==> config.mk <==
export PLATFORM = ihp-sg13g2
export DESIGN_NAME = wb_stage_flat
export DESIGN_NICKNAME = d
export VERILOG_FILES = /design/src/rtl/wb_stage_if.sv /design/src/rtl/wb_stage.sv /design/src/flat_wrapper.sv
export SDC_FILE = /design/constraint.sdc
export NUM_CORES = 1
export LEC_CHECK = 0
export ABC_AREA = 1
export BUFFER_PORTS_ARGS = -buffer_cell sg13g2_buf_2
export CAP_MARGIN = 20
export CORE_MARGIN = 20
export CORE_UTILIZATION = 55
export CTS_BUF_LIST = sg13g2_buf_8
export CTS_CLUSTER_DIAMETER = 60
export DETAILED_ROUTE_END_ITERATION = 7
export PLACE_DENSITY_LB_ADDON = 0.08
export SYNTH_ARGS = -nofsm -noshare
export SYNTH_HDL_FRONTEND = slang
export SYNTH_SLANG_ARGS = --single-unit
==> constraint.sdc <==
create_clock -name clock -period 3.6 [get_ports clock]
set_input_delay 0 -clock clock [delete_from_list [all_inputs] [get_ports clock]]
set_output_delay 0 -clock clock [all_outputs]
set_load 0.01 [all_outputs]
==> src/rtl/wb_stage_if.sv <==
`default_nettype none
// +--------------------------------------------------------------------------+
// | wb_stage_if : MEM-to-WB handshake and load-return bus       Rev 1.0      |
// +--------------------------------------------------------------------------+
interface wb_stage_if #(
  parameter int XLEN = 32
);
  logic            in_valid;
  logic            in_ready;
  logic [31:0]     inst;
  logic            reg_we;
  logic [1:0]      reg_sel;
  logic [2:0]      load_sel;
  logic [XLEN-1:0] res;
  logic [XLEN-1:0] pc_plus_4;
  logic [1:0]      addr_lo;
  logic            mem_rvalid;
  logic [XLEN-1:0] mem_rdata;

  modport master (
    output in_valid, inst, reg_we, reg_sel, load_sel, res, pc_plus_4, addr_lo,
           mem_rvalid, mem_rdata,
    input  in_ready
  );

  modport slave (
    input  in_valid, inst, reg_we, reg_sel, load_sel, res, pc_plus_4, addr_lo,
           mem_rvalid, mem_rdata,
    output in_ready
  );
endinterface
`default_nettype wire

==> src/rtl/wb_stage.sv <==
`default_nettype none
// +--------------------------------------------------------------------------+
// | wb_stage : RV32I writeback stage with load alignment and instret  Rev 1.0|
// +--------------------------------------------------------------------------+
module wb_stage #(
  parameter int XLEN       = 32,
  parameter int REG_ADDR_W = 5,
  parameter int CNT_W      = 64
) (
  input  logic                  clock,
  input  logic                  reset_n,
  wb_stage_if.slave             mem,
  output logic                  rf_we,
  output logic [REG_ADDR_W-1:0] rf_waddr,
  output logic [XLEN-1:0]       rf_wdata,
  output logic                  fwd_valid,
  output logic [REG_ADDR_W-1:0] fwd_rd,
  output logic [XLEN-1:0]       fwd_data,
  output logic                  misalign,
  output logic [CNT_W-1:0]      instret
);

  localparam logic [1:0] c_sel_res  = 2'd0;
  localparam logic [1:0] c_sel_mem  = 2'd1;
  localparam logic [1:0] c_sel_pc4  = 2'd2;
  localparam logic [2:0] c_load_h   = 3'd1;
  localparam logic [2:0] c_load_hu  = 3'd2;
  localparam logic [2:0] c_load_b   = 3'd3;
  localparam logic [2:0] c_load_bu  = 3'd4;

  typedef enum logic [1:0] {
    S_IDLE     = 2'd0,
    S_WAIT_MEM = 2'd1,
    S_WRITE    = 2'd2
  } state_t;

  state_t                r_state;
  state_t                w_next;
  logic                  w_in_ready;
  logic                  w_accept;
  logic [REG_ADDR_W-1:0] w_in_rd;
  logic                  w_mis;
  logic [XLEN-1:0]       w_load_val;

  logic [REG_ADDR_W-1:0] r_rd;
  logic                  r_reg_we;
  logic [2:0]            r_load_sel;
  logic [1:0]            r_addr_lo;
  logic                  r_rf_we;
  logic [REG_ADDR_W-1:0] r_rf_waddr;
  logic [XLEN-1:0]       r_rf_wdata;
  logic                  r_mis;
  logic [CNT_W-1:0]      r_instret;

  // Only the rd field of the instruction word matters at writeback.
  logic w_unused_inst;
  assign w_unused_inst = ^{mem.inst[31:12], mem.inst[6:0]};

  function automatic logic [XLEN-1:0] f_extract(input logic [2:0] sel,
                                                input logic [1:0] a,
                                                input logic [XLEN-1:0] d);
    logic [15:0] h;
    logic [7:0]  b;
    h = d[16*a[1] +: 16];
    b = d[8*a +: 8];
    case (sel)
      c_load_h:  return {{(XLEN-16){h[15]}}, h};
      c_load_hu: return {{(XLEN-16){1'b0}}, h};
      c_load_b:  return {{(XLEN-8){b[7]}}, b};
      c_load_bu: return {{(XLEN-8){1'b0}}, b};
      default:   return d;
    endcase
  endfunction

  function automatic logic f_misaligned(input logic [2:0] sel, input logic [1:0] a);
    case (sel)
      c_load_h, c_load_hu: return a[0];
      c_load_b, c_load_bu: return 1'b0;
      default:             return (a != 2'd0);
    endcase
  endfunction

  always_comb begin
    w_in_ready = (r_state != S_WAIT_MEM);
    w_accept   = mem.in_valid & w_in_ready;
    w_in_rd    = mem.inst[11:7];
    w_mis      = f_misaligned(r_load_sel, r_addr_lo);
    w_load_val = f_extract(r_load_sel, r_addr_lo, mem.mem_rdata);
  end

  assign mem.in_ready = w_in_ready;

  always_ff @(posedge clock or negedge reset_n) begin
    if (!reset_n) r_state <= S_IDLE;
    else          r_state <= w_next;
  end

  always_comb begin
    w_next = r_state;
    case (r_state)
      S_WAIT_MEM: if (mem.mem_rvalid) w_next = S_WRITE;
      S_IDLE, S_WRITE: begin
        if (w_accept) w_next = (mem.reg_sel == c_sel_mem) ? S_WAIT_MEM : S_WRITE;
        else          w_next = S_IDLE;
      end
      default: w_next = S_IDLE;
    endcase
  end

  // Write-port registers are loaded on the edge that enters WRITE, so
  // rf_we can only be high during the WRITE cycle.
  always_ff @(posedge clock or negedge reset_n) begin
    if (!reset_n) begin
      r_rd       <= '0;
      r_reg_we   <= 1'b0;
      r_load_sel <= '0;
      r_addr_lo  <= '0;
      r_rf_we    <= 1'b0;
      r_rf_waddr <= '0;
      r_rf_wdata <= '0;
      r_mis      <= 1'b0;
      r_instret  <= '0;
    end else begin
      r_rf_we <= 1'b0;
      r_mis   <= 1'b0;
      if (w_accept) begin
        r_rd       <= w_in_rd;
        r_reg_we   <= mem.reg_we;
        r_load_sel <= mem.load_sel;
        r_addr_lo  <= mem.addr_lo;
      end
      if (w_accept && (mem.reg_sel != c_sel_mem)) begin
        r_rf_we    <= mem.reg_we & (w_in_rd != '0);
        r_rf_waddr <= w_in_rd;
        r_rf_wdata <= (mem.reg_sel == c_sel_pc4) ? mem.pc_plus_4 : mem.res;
      end else if ((r_state == S_WAIT_MEM) && mem.mem_rvalid) begin
        r_rf_we    <= r_reg_we & (r_rd != '0) & ~w_mis;
        r_rf_waddr <= r_rd;
        r_rf_wdata <= w_load_val;
        r_mis      <= w_mis;
      end
      if (r_state == S_WRITE) r_instret <= r_instret + 1'b1;
    end
  end

  assign rf_we     = r_rf_we;
  assign rf_waddr  = r_rf_waddr;
  assign rf_wdata  = r_rf_wdata;
  assign misalign  = r_mis;
  assign instret   = r_instret;
  assign fwd_valid = ((r_state == S_WAIT_MEM) || (r_state == S_WRITE)) & r_reg_we & (r_rd != '0);
  assign fwd_rd    = r_rd;
  assign fwd_data  = r_rf_wdata;

endmodule
`default_nettype wire

==> src/flat_wrapper.sv <==
// flat-port wrapper written by rule: the top's interface ports become plain ports
module wb_stage_flat 
#(
  parameter int XLEN       = 32,
  parameter int REG_ADDR_W = 5,
  parameter int CNT_W      = 64
)
  (clock, reset_n, rf_we, rf_waddr, rf_wdata, fwd_valid, fwd_rd, fwd_data, misalign, instret, mem_in_valid, mem_inst, mem_reg_we, mem_reg_sel, mem_load_sel, mem_res, mem_pc_plus_4, mem_addr_lo, mem_mem_rvalid, mem_mem_rdata, mem_in_ready);
  wb_stage_if #(.XLEN(XLEN)) mem_i ();
  input  logic clock;
  input  logic reset_n;
  output logic rf_we;
  output logic [REG_ADDR_W-1:0] rf_waddr;
  output logic [XLEN-1:0] rf_wdata;
  output logic fwd_valid;
  output logic [REG_ADDR_W-1:0] fwd_rd;
  output logic [XLEN-1:0] fwd_data;
  output logic misalign;
  output logic [CNT_W-1:0] instret;
  input wire logic [$bits(mem_i.in_valid)-1:0] mem_in_valid;
  input wire logic [$bits(mem_i.inst)-1:0] mem_inst;
  input wire logic [$bits(mem_i.reg_we)-1:0] mem_reg_we;
  input wire logic [$bits(mem_i.reg_sel)-1:0] mem_reg_sel;
  input wire logic [$bits(mem_i.load_sel)-1:0] mem_load_sel;
  input wire logic [$bits(mem_i.res)-1:0] mem_res;
  input wire logic [$bits(mem_i.pc_plus_4)-1:0] mem_pc_plus_4;
  input wire logic [$bits(mem_i.addr_lo)-1:0] mem_addr_lo;
  input wire logic [$bits(mem_i.mem_rvalid)-1:0] mem_mem_rvalid;
  input wire logic [$bits(mem_i.mem_rdata)-1:0] mem_mem_rdata;
  output wire logic [$bits(mem_i.in_ready)-1:0] mem_in_ready;
  assign mem_i.in_valid = mem_in_valid;
  assign mem_i.inst = mem_inst;
  assign mem_i.reg_we = mem_reg_we;
  assign mem_i.reg_sel = mem_reg_sel;
  assign mem_i.load_sel = mem_load_sel;
  assign mem_i.res = mem_res;
  assign mem_i.pc_plus_4 = mem_pc_plus_4;
  assign mem_i.addr_lo = mem_addr_lo;
  assign mem_i.mem_rvalid = mem_mem_rvalid;
  assign mem_i.mem_rdata = mem_mem_rdata;
  assign mem_in_ready = mem_i.in_ready;
  wb_stage #(.XLEN(XLEN), .REG_ADDR_W(REG_ADDR_W), .CNT_W(CNT_W)) u_core (.clock(clock), .reset_n(reset_n), .mem(mem_i), .rf_we(rf_we), .rf_waddr(rf_waddr), .rf_wdata(rf_wdata), .fwd_valid(fwd_valid), .fwd_rd(fwd_rd), .fwd_data(fwd_data), .misalign(misalign), .instret(instret));
endmodule
==> out/qor_table.md, run 1 <==
| Quantity | Reported |
| --- | --- |
| Maximum capacitance violations | 0 |
| Width of the chip | 183 µm |
| Number of library cell types mapped by synthesis | 25 |
| Post-route antenna net violation count | 0 |
| DRC errors left | 0 |
| Starting density of the core | 56.4% |
| Via count of the first global-routing pass | 6,801 |
| Synthesized cell area | 11,200 µm² |
| Tot Pwr | 0.00421 W |
| Placer congestion estimate | 0.620 |
| Class of the worst hold path | input port to flop |
| Violated checks | fanout limit |
| Clk root buf | sg13g2_buf_8 |
| Capturing element type of the critical path | flop |
| N_taps | 0 |
| Sequential area share after synthesis | 50.5% |
| Final Max Slew Viols | 0 |
| Hold Path Origin | mem_res[7] |
| Number of buffer cells added on primary ports | 254 |
| H-tree depth reported by CTS | 5 |
| End of the worst hold path | u_core.fwd_data[7]$_DFFE_PN0P_ |
| Pwr/cell area | 265 nW/µm² |
| Min cycle time layout | 2.83 ns |
| Most frequent cells in the layout | 254 x sg13g2_buf_2, 116 x sg13g2_dfrbpq_1, 98 x sg13g2_inv_1 |
| Number of cells in the finished layout apart from fillers | 1,116 |
| Post-synthesis cell count | 738 |
| Result of the run | finished, violations left |
| # Post-CTS Setup Buffers | 0 |
| DIE HEIGHT | 183 µm |
| Overall via count from detail_route | 6,836 |
| Half-perimeter wire length of the detailed placement result | 24,100 µm |
| First-pass GRT wire length | 49,600 µm |
| Metal3 demand-to-capacity share in global routing | 18.3% |
| Latest clock arrival within the worst-skew pair | 0.30 ns |
| Most common library cell in the layout ignoring fill and taps | sg13g2_buf_2 |
| Worst r2r src | u_core.instret[0]$_DFFE_PN0P_ |
| Hold Worst Slack | 0.0175 ns |
| RSZ-0062 raised after global routing | false |
| Maximum number of pins on one net before global-route repair | 17 |
| Net count after synthesis | 878 |
| Core Rows | 37 |
| Drt via density | 6.13 |
| Antenna violations before repair | 0 |
| Post-Route Setup TNS | 0 ns |
| Diode count | 0 |
| Placeable core area | 19,900 µm² |
| Fin crit share | 78.6% |
| Metal2 global-route usage | 34.9% |
| Synth warn | 1 |
| Critical path peak fanout | 7 |
| DR iter-0 viols | 567 |
| Data arrival, critical path | 3.00 ns |
| Number of register bits inferred by synthesis | 116 |
| Type of the worst setup path | flop to flop |
| Synthesis-to-layout area growth | 41.0% |
| TritonCTS clock tree | built |
| Max Clock Skew | 0.00962 ns |
| Post-placement cell count | 985 |
| Worst slew pin tran | 0.396 ns |
| First drt pass iteration count | 4 |
| Placed instance area | 13,500 µm² |
| Routed wire length | 32,900 µm |
| CTS Buf Count | 49 |
| Post-route cell area | 15,900 µm² |
| Most utilized layer in the global route result | Metal2 |
| Global Route Usage Sum | 13.0% |
| Static Leak | 392 nW |
| Average wire per standard cell | 29.5 µm |
| Startpoint class of the critical path | flop |
| Start point of the critical path | u_core.instret[0]$_DFFE_PN0P_ |
| Clock sink count | 116 |
| Maximum frequency from static timing analysis | 0.353 GHz |
| Clk buf depth | 3 |
| Net count, final | 1,246 |
| Synthesized area per cell | 15.2 µm² |
| Max-fanout violation count | 1 |
| Floorplan die area | 33,500 µm² |
| Number of cells traversed by the worst register-to-register path | 12 |
| Register-to-register setup slack | 0.77 ns |
| Final setup vio count | 0 |
| IR drop worst, VDD | 0.0102 V |
| Proportion of layout cells with a drive suffix above 1 | 28.0% |
| Number of I/O pins | 282 |
| GR Overflow Total | 0 |
| CP required | 3.77 ns |
| Global routing Metal4 resource utilization | 1.08% |
| Instance count along the most critical hold path | 5 |
| Clock transition at the registers of the reported paths | 0.02 ns |
| Rel. slew slack | 84.2% |
| Capture instance of the worst register-to-register path | u_core.instret[58]$_DFFE_PN0P_ |
| Final count of hold timing violations | 0 |
## synth_stat cells, drive strengths merged
library cell / number / area share, %
nand4: 16 / 1.5
and3: 6 / 0.68
nor3: 23 / 2.2
o21ai: 26 / 2.1
mux2: 8 / 1.3
nand2: 75 / 4.9
nand3: 29 / 2.3
nand2b: 12 / 0.97
nor2: 62 / 4.1
xor2: 13 / 1.7
dfrbpq: 116 / 51
a221oi: 24 / 3.1
inv: 87 / 4.3
nor2b: 28 / 2.3
a21oi: 92 / 7.4
and2: 1 / 0.081
xnor2: 32 / 4.1
buf: 62 / 4.0
nor4: 12 / 1.2
a22oi: 13 / 1.3
a21o: 1 / 0.11
## layer usage
metal   wire length [µm]  vias up
Metal5                 0        -
Metal4              2090        0
Metal3             13300      334
Metal2             17500     3210
Metal1                 -     3292
## timing repair
item | in CTS | in global routing
hold endpoints to repair | 48 | 0
gates resized for setup | 0 | 0
hold buffers | 70 | 0
## logic make-up (layout without fill, tap and decap cells)
family	Yosys count	in the layout	share of synthesized area (%)
flip-flops	116	116	50.5
multiplexers	8	8	1.29
buffers and inverters	149	527	8.26
XOR/XNOR	45	45	5.81
AO/OA/AOI/OAI	156	156	14.0
AND/OR/NAND/NOR	264	264	20.1
## registers in the layout, summed over array words and instances, names as in the netlist
| register | cells |
|---|---|
| u_core.fwd_data | 32 |
| u_core.r_addr_lo | 2 |
| u_core.r_load_sel | 3 |
| u_core.misalign | 1 |
| u_core.r_state | 2 |
| u_core.fwd_rd | 5 |
| u_core.rf_waddr | 5 |
| u_core.r_reg_we | 1 |
| u_core.instret | 64 |
| u_core.rf_we | 1 |
## stage by stage
| step | utilization, % | setup WS (ns) |
|---|---|---|
| floorplan | - | 1.36 |
| global placement | 67.7 | 0.979 |
| detailed placement | 67.7 | 0.810 |
| CTS | 79.6 | 0.754 |
| global route | 79.6 | 0.477 |
| finish | 79.6 | 0.771 |
## how the worst max path moves through the flow
stage | depth (start not counted) | end | slack (ns)
floorplan | 12 | u_core.instret[58]$_DFFE_PN0P_ | 1.36
global placement | 12 | u_core.instret[58]$_DFFE_PN0P_ | 0.98
detailed placement | 12 | u_core.instret[58]$_DFFE_PN0P_ | 0.81
CTS | 12 | u_core.instret[58]$_DFFE_PN0P_ | 0.75
global route | 12 | u_core.instret[58]$_DFFE_PN0P_ | 0.48
finish | 12 | u_core.instret[58]$_DFFE_PN0P_ | 0.77
## report_power, final
part	internal [W]	total (W)	switching, W
sequential	0.00193	0.00202	0.0000889
clock	0.00100	0.00148	0.000478
combinational	0.000350	0.000706	0.000355
## cell type report
| type | instances | area (µm²) |
|---|---|---|
| Clock inverter | 12 | 65.3 |
| Inverter | 87 | 479 |
| Sequential cell | 116 | 5680 |
| Timing Repair Buffer | 379 | 3850 |
| Clock buffer | 49 | 1160 |
| Fill cell | 781 | 4070 |
| Multi-Input combinational cell | 473 | 4640 |
## critical path: stages (launching register included)
cell             delay [ns]
sg13g2_dfrbpq_1        0.22
sg13g2_nand2_1         0.14
sg13g2_nor2_2          0.14
sg13g2_nand4_1         0.26
sg13g2_nor3_2          0.22
sg13g2_nand4_1         0.23
sg13g2_nor3_2          0.17
sg13g2_nand4_1         0.28
sg13g2_nor3_2          0.30
sg13g2_nand3_1         0.30
sg13g2_nor3_2          0.20
sg13g2_nand3_1         0.13
sg13g2_xnor2_1         0.11
No activity file was read; power rests on OpenSTA's default activity.
==> run 2: changes to the inputs <==
--- a/config.mk
+++ b/config.mk
@@ -9,7 +9,7 @@
 export BUFFER_PORTS_ARGS = -buffer_cell sg13g2_buf_2
 export CAP_MARGIN = 20
 export CORE_MARGIN = 20
-export CORE_UTILIZATION = 55
+export CORE_UTILIZATION = 51
 export CTS_BUF_LIST = sg13g2_buf_8
 export CTS_CLUSTER_DIAMETER = 60
 export DETAILED_ROUTE_END_ITERATION = 7
==> constraint.sdc (replaced) <==
create_clock -name clock -period 2.7 [get_ports clock]
set_input_delay 0 -clock clock [delete_from_list [all_inputs] [get_ports clock]]
set_output_delay 0 -clock clock [all_outputs]
set_load 0.01 [all_outputs]
==> run 2 against run 1 <==
Against the previous run: the flow still finishes with violations (fanout limit); routed wire length shrank 3.0%; clock-buffer cell count stayed put; via count fell by 3.5%; core utilization down 4.7 points; sequential power is 33% higher; die area rose by 6.1%; hold slack worse by 0.0072 ns; critical endpoint is now u_core.instret[61]$_DFFE_PN0P_.
==> out/qor_table.md, run 2 (synthesized netlist as in run 1, its figures left out) <==
| Quantity | Reported | Delta |
| --- | --- | --- |
| Total length of routed Metal3 wires | 13,600 µm | was 13,300 µm |
| Post-Route Setup TNS | 0 ns | unchanged |
| Drt via density | 5.87 | was 6.13 |
| Fin crit share | 89.3% | was 78.6% |
| H-tree depth reported by CTS | 5 | unchanged |
| DIE HEIGHT | 189 µm | was 183 µm |
| Antenna violations before repair | 0 | unchanged |
| Most frequent cells in the layout | 255 x sg13g2_buf_2, 116 x sg13g2_dfrbpq_1, 98 x sg13g2_inv_1 | was 254 x sg13g2_buf_2, 116 x sg13g2_dfrbpq_1, 98 x sg13g2_inv_1 |
| Sw Pwr | 0.00120 W | was 0.000922 W |
| Tot Pwr | 0.00558 W | was 0.00421 W |
| Routed wire length | 31,900 µm | was 32,900 µm |
| Proportion of layout cells with a drive suffix above 1 | 28.1% | was 28.0% |
| Starting density of the core | 52.8% | was 56.4% |
| Diode count | 0 | unchanged |
| Type of the worst setup path | flop to flop | unchanged |
| Post-route cell area | 15,900 µm² | about the same |
| Switching portion of total power | 21.5% | was 21.9% |
| Number of cells in the finished layout apart from fillers | 1,125 | was 1,116 |
| Final setup vio count | 0 | unchanged |
| Critical path peak fanout | 4 | was 7 |
| Most common library cell in the layout ignoring fill and taps | sg13g2_buf_2 | unchanged |
| Cell with the biggest individual delay on the critical path | sg13g2_nor3_1 | was sg13g2_nor3_2 |
| Placeable core area | 21,300 µm² | was 19,900 µm² |
| Via count of the first global-routing pass | 6,652 | was 6,801 |
| CP Capture Point | u_core.instret[61]$_DFFE_PN0P_ | was u_core.instret[58]$_DFFE_PN0P_ |
| Number of I/O pins | 282 | unchanged |
| Clock sink count | 116 | unchanged |
| Max-fanout violation count | 1 | unchanged |
| Capture instance of the worst register-to-register path | u_core.instret[61]$_DFFE_PN0P_ | was u_core.instret[58]$_DFFE_PN0P_ |
| Number of cells traversed by the worst register-to-register path | 13 | was 12 |
| Class of the worst hold path | input port to flop | unchanged |
| Clock transition at the registers of the reported paths | 0.02 ns | about the same |
| Number of buffer cells added on primary ports | 254 | unchanged |
| Internal Pwr Total | 0.00438 W | was 0.00328 W |
| Final count of hold timing violations | 0 | unchanged |
| Pwr/cell area | 350 nW/µm² | was 265 nW/µm² |
| Overall via count from detail_route | 6,599 | was 6,836 |
| Placed instance area | 13,600 µm² | was 13,500 µm² |
| RSZ-0062 raised after global routing | false | unchanged |
| Global Route Usage Sum | 11.8% | was 13.0% |
| Crit. path cell count | 13 | was 12 |
| Net count, final | 1,255 | was 1,246 |
| Static Leak | 459 nW | was 392 nW |
| CP required | 2.87 ns | was 3.77 ns |
| Delay of the slowest cell on the worst path | 0.24 ns | was 0.30 ns |
| Maximum capacitance violations | 0 | unchanged |
| Min cycle time layout | 2.41 ns | was 2.83 ns |
| Final core utilization | 74.8% | was 79.6% |
| Routed wl Metal4 | 1300 µm | was 2090 µm |
| Clk root buf | sg13g2_buf_8 | unchanged |
| TritonCTS clock tree | built | unchanged |
| Worst slew pin tran | 0.360 ns | was 0.396 ns |
| Start point of the critical path | u_core.instret[0]$_DFFE_PN0P_ | unchanged |
| Post-route antenna net violation count | 0 | unchanged |
| Metal2 wire length | 17,000 µm | was 17,500 µm |
| Cell repeated most along the worst path | sg13g2_nand4_1 | was sg13g2_nor3_2 |
| Layout fillers | 963 | was 781 |
| Max Clock Skew | 0.00608 ns | was 0.00962 ns |
| Latest clock arrival within the worst-skew pair | 0.29 ns | was 0.30 ns |
| Violated checks | fanout limit | unchanged |
| Sequential fraction of design power | 48.2% | was 48.0% |
| Worst r2r src | u_core.instret[0]$_DFFE_PN0P_ | unchanged |
| Synthesis-to-layout area growth | 41.7% | was 41.0% |
| Number of flip-flops in the largest register | 64 | unchanged |
| Share of total power in the clock network | 35.0% | was 35.2% |
| Half-perimeter wire length of the detailed placement result | 24,700 µm | was 24,100 µm |
| Result of the run | finished, violations left | unchanged |
| N_taps | 0 | unchanged |
| Gate power share | 16.8% | about the same |
| IR drop worst, VDD | 0.00530 V | was 0.0102 V |
| Startpoint class of the critical path | flop | unchanged |
| Average wire per standard cell | 28.4 µm | was 29.5 µm |
| Rel. slew slack | 85.6% | was 84.2% |
| First-pass GRT wire length | 48,000 µm | was 49,600 µm |
| Register-to-register setup slack | 0.29 ns | was 0.77 ns |
| First drt pass iteration count | 5 | was 4 |
| GR Overflow Total | 0 | unchanged |
| Placer congestion estimate | 0.643 | was 0.620 |
| Series of cell instances along the critical path | nand2_1 -> nor2_2 -> nand4_1 -> nor3_2 -> nand4_1 -> nor3_1 -> nand4_1 -> nor3_1 -> nand3_1 -> buf_1 -> nor3_2 -> nand3_1 -> xnor2_1 | was nand2_1 -> nor2_2 -> nand4_1 -> nor3_2 -> nand4_1 -> nor3_2 -> nand4_1 -> nor3_2 -> nand3_1 -> nor3_2 -> nand3_1 -> xnor2_1 |
| Floorplan die area | 35,500 µm² | was 33,500 µm² |
| Maximum frequency from static timing analysis | 0.415 GHz | was 0.353 GHz |
| Post-placement cell count | 991 | was 985 |
| Width of the chip | 189 µm | was 183 µm |
| DRC errors left | 0 | unchanged |
| Clk buf depth | 3 | unchanged |
| Worst path bufs/invs | 1 | was 0 |
| Final Max Slew Viols | 0 | unchanged |
| DR iter-0 viols | 440 | was 567 |
| Data arrival, critical path | 2.58 ns | was 3.00 ns |
| Core Rows | 38 | was 37 |
| Cell family with most CP delay | simple AND/OR/NAND/NOR gates | unchanged |
| Capturing element type of the critical path | flop | unchanged |
| CTS Buf Count | 49 | unchanged |
| Maximum number of pins on one net before global-route repair | 17 | unchanged |
==> run 2: worst register-to-register path: stages, from the launching register on <==
cell             delay [ns]
sg13g2_dfrbpq_1        0.21
sg13g2_nand2_1         0.16
sg13g2_nor2_2          0.13
sg13g2_nand4_1         0.17
sg13g2_nor3_2          0.13
sg13g2_nand4_1         0.20
sg13g2_nor3_1          0.24
sg13g2_nand4_1         0.23
sg13g2_nor3_1          0.20
sg13g2_nand3_1         0.15
sg13g2_buf_1           0.11
sg13g2_nor3_2          0.12
sg13g2_nand3_1         0.12
sg13g2_xnor2_1         0.11
==> run 2: worst min-delay path by stage <==
stage,start,end,slack (ns),depth (start not counted)
after floorplan,mem_mem_rvalid,u_core.r_state[0]$_DFFE_PN0P_,0.08,1
after global placement,mem_mem_rvalid,u_core.r_state[0]$_DFFE_PN0P_,0.15,2
after detailed placement,mem_mem_rvalid,u_core.r_state[0]$_DFFE_PN0P_,0.15,2
after CTS,mem_mem_rdata[0],u_core.fwd_data[0]$_DFFE_PN0P_,0.001,5
after global routing,mem_mem_rdata[0],u_core.fwd_data[0]$_DFFE_PN0P_,0.02,5
final,mem_mem_rdata[0],u_core.fwd_data[0]$_DFFE_PN0P_,0.01,5
==> run 2: routing by layer <==
metal | vias up | track usage (%) | share of wire (%)
Metal4 | 4 | 0.349 | 4.1
Metal3 | 213 | 17.7 | 43
Metal5 | - | 0 | 0.075
Metal2 | 3069 | 30.6 | 53
Metal1 | 3313 | - | -
==> run 2: layout make-up <==
class                   count  area [µm²]  area share [%]
flip-flops and latches    116        5680            35.6
repair buffers            388        3910            24.5
clock inverters            12        65.3           0.410
clock buffers              49        1160            7.25
inverters                  87         479            3.00
multi-input cells         473        4650            29.2
==> run 2: power groups by stage <==
| stage | clock network [W] | logic [W] | registers, W |
|---|---|---|---|
| 2_1_floorplan | 0 | 0.000361 | 0.00271 |
| 3_3_place_gp | 0 | 0.000777 | 0.00269 |
| 3_5_place_dp | 0 | 0.000789 | 0.00270 |
| 4_1_cts | 0.00196 | 0.000928 | 0.00269 |
| 5_1_grt | 0.00205 | 0.00101 | 0.00271 |
| 6_report | 0.00195 | 0.000939 | 0.00269 |
==> run 2: repair_timing <==
action	CTS	global route
gates resized for setup	0	2
setup buffers	0	4
setup endpoints to repair	0	9
hold endpoints to repair	46	0
hold buffers	69	0
==> run 2: metrics by stage <==
step | setup WS, ns | hold WS, ns
after global placement | 0.360 | 0.152
after CTS | 0.216 | 0.00103
after global routing | 0.0232 | 0.0189
final | 0.289 | 0.0103
after detailed placement | 0.242 | 0.154
after floorplan | 0.458 | 0.0813
==> run 3: changes to the inputs <==
--- a/config.mk
+++ b/config.mk
@@ -7,9 +7,10 @@
 export LEC_CHECK = 0
 export ABC_AREA = 1
 export BUFFER_PORTS_ARGS = -buffer_cell sg13g2_buf_2
-export CAP_MARGIN = 20
+export CAP_MARGIN = 25
+export CORE_ASPECT_RATIO = 0.9
 export CORE_MARGIN = 20
-export CORE_UTILIZATION = 51
+export CORE_UTILIZATION = 50
 export CTS_BUF_LIST = sg13g2_buf_8
 export CTS_CLUSTER_DIAMETER = 60
 export DETAILED_ROUTE_END_ITERATION = 7
==> run 3 against run 2 <==
Against the previous run: the flow still finishes with violations (fanout limit); core utilization is 0.54 points lower; largest power group unchanged; total power fell by 0.15%; combinational power decreased by 2%; die area grew 1.6%.
==> out/qor_table.md, run 3 (synthesized netlist as in run 1, its figures left out) <==
| Quantity | Reported | Delta |
| --- | --- | --- |
| Maximum frequency from static timing analysis | 0.420 GHz | was 0.415 GHz |
| Post-route antenna net violation count | 0 | unchanged |
| Data arrival, critical path | 2.56 ns | was 2.58 ns |
| Total length of routed Metal3 wires | 14,200 µm | was 13,600 µm |
| IR drop worst, VDD | 0.00729 V | was 0.00530 V |
| Clock sink count | 116 | unchanged |
| Startpoint class of the critical path | flop | unchanged |
| Post-Route Setup TNS | 0 ns | unchanged |
| Proportion of layout cells with a drive suffix above 1 | 28.1% | unchanged |
| Most frequent cells in the layout | 255 x sg13g2_buf_2, 116 x sg13g2_dfrbpq_1, 98 x sg13g2_inv_1 | unchanged |
| Worst slew pin tran | 0.371 ns | was 0.360 ns |
| Average wire per standard cell | 28.6 µm | was 28.4 µm |
| GR Overflow Total | 0 | unchanged |
| Clock transition at the registers of the reported paths | 0.02 ns | about the same |
| Pwr/cell area | 349 nW/µm² | was 350 nW/µm² |
| DRC errors left | 0 | unchanged |
| CP required | 2.88 ns | was 2.87 ns |
| Routed wl Metal4 | 785 µm | was 1300 µm |
| Width of the chip | 198 µm | was 189 µm |
| Layout fillers | 1,007 | was 963 |
| Class of the worst hold path | input port to flop | unchanged |
| Overall via count from detail_route | 6,482 | was 6,599 |
| Flip-flop and latch area | 5680 µm² | unchanged |
| DR iter-0 viols | 328 | was 440 |
| Max-fanout violation count | 1 | unchanged |
| Min cycle time layout | 2.38 ns | was 2.41 ns |
| Final count of hold timing violations | 0 | unchanged |
| Maximum capacitance violations | 0 | unchanged |
| Max Clock Skew | 0.00715 ns | was 0.00608 ns |
| Synthesis-to-layout area growth | 41.9% | was 41.7% |
| Fin crit share | 88.1% | was 89.3% |
| Type of the worst setup path | flop to flop | unchanged |
| Violated checks | fanout limit | unchanged |
| Core Rows | 36 | was 38 |
| Latest clock arrival within the worst-skew pair | 0.30 ns | was 0.29 ns |
| Global Route Usage Sum | 11.7% | was 11.8% |
| CTS Buf Count | 49 | unchanged |
| Drt via density | 5.76 | was 5.87 |
| Rel. slew slack | 85.2% | was 85.6% |
| Capturing element type of the critical path | flop | unchanged |
| Placer congestion estimate | 0.612 | was 0.643 |
| Net count, final | 1,255 | unchanged |
| N_taps | 0 | unchanged |
| Metal2 wire length | 17,100 µm | was 17,000 µm |
| Area of the multi-input gates | 4660 µm² | was 4650 µm² |
| Static Leak | 468 nW | was 459 nW |
| Number of buffer cells added on primary ports | 254 | unchanged |
| Result of the run | finished, violations left | unchanged |
| Placeable core area | 21,500 µm² | was 21,300 µm² |
| DIE HEIGHT | 182 µm | was 189 µm |
| Final Max Slew Viols | 0 | unchanged |
| Most common library cell in the layout ignoring fill and taps | sg13g2_buf_2 | unchanged |
| Clk root buf | sg13g2_buf_8 | unchanged |
| Number of I/O pins | 282 | unchanged |
| Instance count along the most critical hold path | 5 | unchanged |
| First drt pass iteration count | 4 | was 5 |
| Antenna violations before repair | 0 | unchanged |
| Routed wire length | 32,100 µm | was 31,900 µm |
| Critical path peak fanout | 6 | was 4 |
| TritonCTS clock tree | built | unchanged |
| Number of cells traversed by the worst register-to-register path | 13 | unchanged |
| First-pass GRT wire length | 47,900 µm | was 48,000 µm |
| Diode count | 0 | unchanged |
| Maximum number of pins on one net before global-route repair | 17 | unchanged |
| Clk buf depth | 3 | unchanged |
| Floorplan die area | 36,100 µm² | was 35,500 µm² |
| Final setup vio count | 0 | unchanged |
| RSZ-0062 raised after global routing | false | unchanged |
| Half-perimeter wire length of the detailed placement result | 24,900 µm | was 24,700 µm |
| Number of flip-flops in the largest register | 64 | unchanged |
| H-tree depth reported by CTS | 5 | unchanged |
| Final core utilization | 74.3% | was 74.8% |
| Starting density of the core | 52.3% | was 52.8% |
| Via count of the first global-routing pass | 6,659 | was 6,652 |
## run 3: cell types whose count changed in the layout (fill, tap and decap cells not counted)
| cell | delta |
|---|---|
| sg13g2_nor2_2 | -1 |
| sg13g2_buf_1 | -1 |
| sg13g2_dlygate4sd3_1 | +2 |
| sg13g2_nor3_1 | -2 |
| sg13g2_buf_4 | -1 |
| sg13g2_nor2_1 | +1 |
| sg13g2_nor3_2 | +2 |
## run 3: cell type report
cell class | instances | share of cell area, %
flip-flops and latches | 116 | 35.6
multi-input cells | 473 | 29.2
repair buffers | 388 | 24.6
clock buffers | 49 | 7.24
inverters | 87 | 3.00
clock inverters | 12 | 0.409
## run 3: through the flow
step	std cells	power, W	area (µm²)	setup slack, ns	hold slack [ns]
6_report	1125	0.00557	16000	0.321	0.00872
2_1_floorplan	738	0.00307	11200	0.458	0.0813
5_1_grt	1125	0.00578	16000	0.0618	0.0259
4_1_cts	1120	0.00557	15900	0.159	0.00569
3_5_place_dp	988	0.00348	13500	0.168	0.170
3_3_place_gp	988	0.00347	13500	0.305	0.166
## run 3: path summary, 6_finish.rpt
kind	endpoint	slack, ns	start
max	u_core.instret[61]$_DFFE_PN0P_	0.32	u_core.instret[0]$_DFFE_PN0P_
min	u_core.fwd_data[0]$_DFFE_PN0P_	0.009	mem_mem_rdata[0]
max reg2reg	u_core.instret[61]$_DFFE_PN0P_	0.32	u_core.instret[0]$_DFFE_PN0P_
min reg2reg	u_core.instret[63]$_DFFE_PN0P_	0.28	u_core.instret[63]$_DFFE_PN0P_
max in group asynchronous	u_core.fwd_data[13]$_DFFE_PN0P_	1.62	reset_n
min in group asynchronous	u_core.instret[50]$_DFFE_PN0P_	0.32	reset_n
## run 3: critical path, stage by stage (launching register included)
cell             delay (ns)
sg13g2_dfrbpq_1        0.22
sg13g2_nand2_1         0.15
sg13g2_nor2_2          0.13
sg13g2_nand4_1         0.16
sg13g2_nor3_2          0.20
sg13g2_nand4_1         0.25
sg13g2_nor3_2          0.16
sg13g2_nand4_1         0.21
sg13g2_nor3_2          0.16
sg13g2_nand3_1         0.18
sg13g2_buf_1           0.11
sg13g2_nor3_2          0.11
sg13g2_nand3_1         0.11
sg13g2_xnor2_1         0.11
## run 3: repair_timing
| item | CTS | global route |
|---|---|---|
| resized for setup | 0 | 3 |
| setup buffers | 0 | 5 |
| endpoints found under the setup margin | 0 | 9 |
| hold buffers | 71 | 0 |
| endpoints found under the hold margin | 50 | 0 |
## run 3: where the power goes
part,switching [W],internal (W)
sequential,0.000120,0.00257
clock,0.000616,0.00134
combinational,0.000455,0.000469
total,0.00119,0.00438
## run 3: layer usage
layer / part of all wire [%] / track usage [%]
Metal2: 53 / 29.2
Metal3: 44 / 18.4
Metal4: 2.4 / 0.184
Metal5: 0 / 0
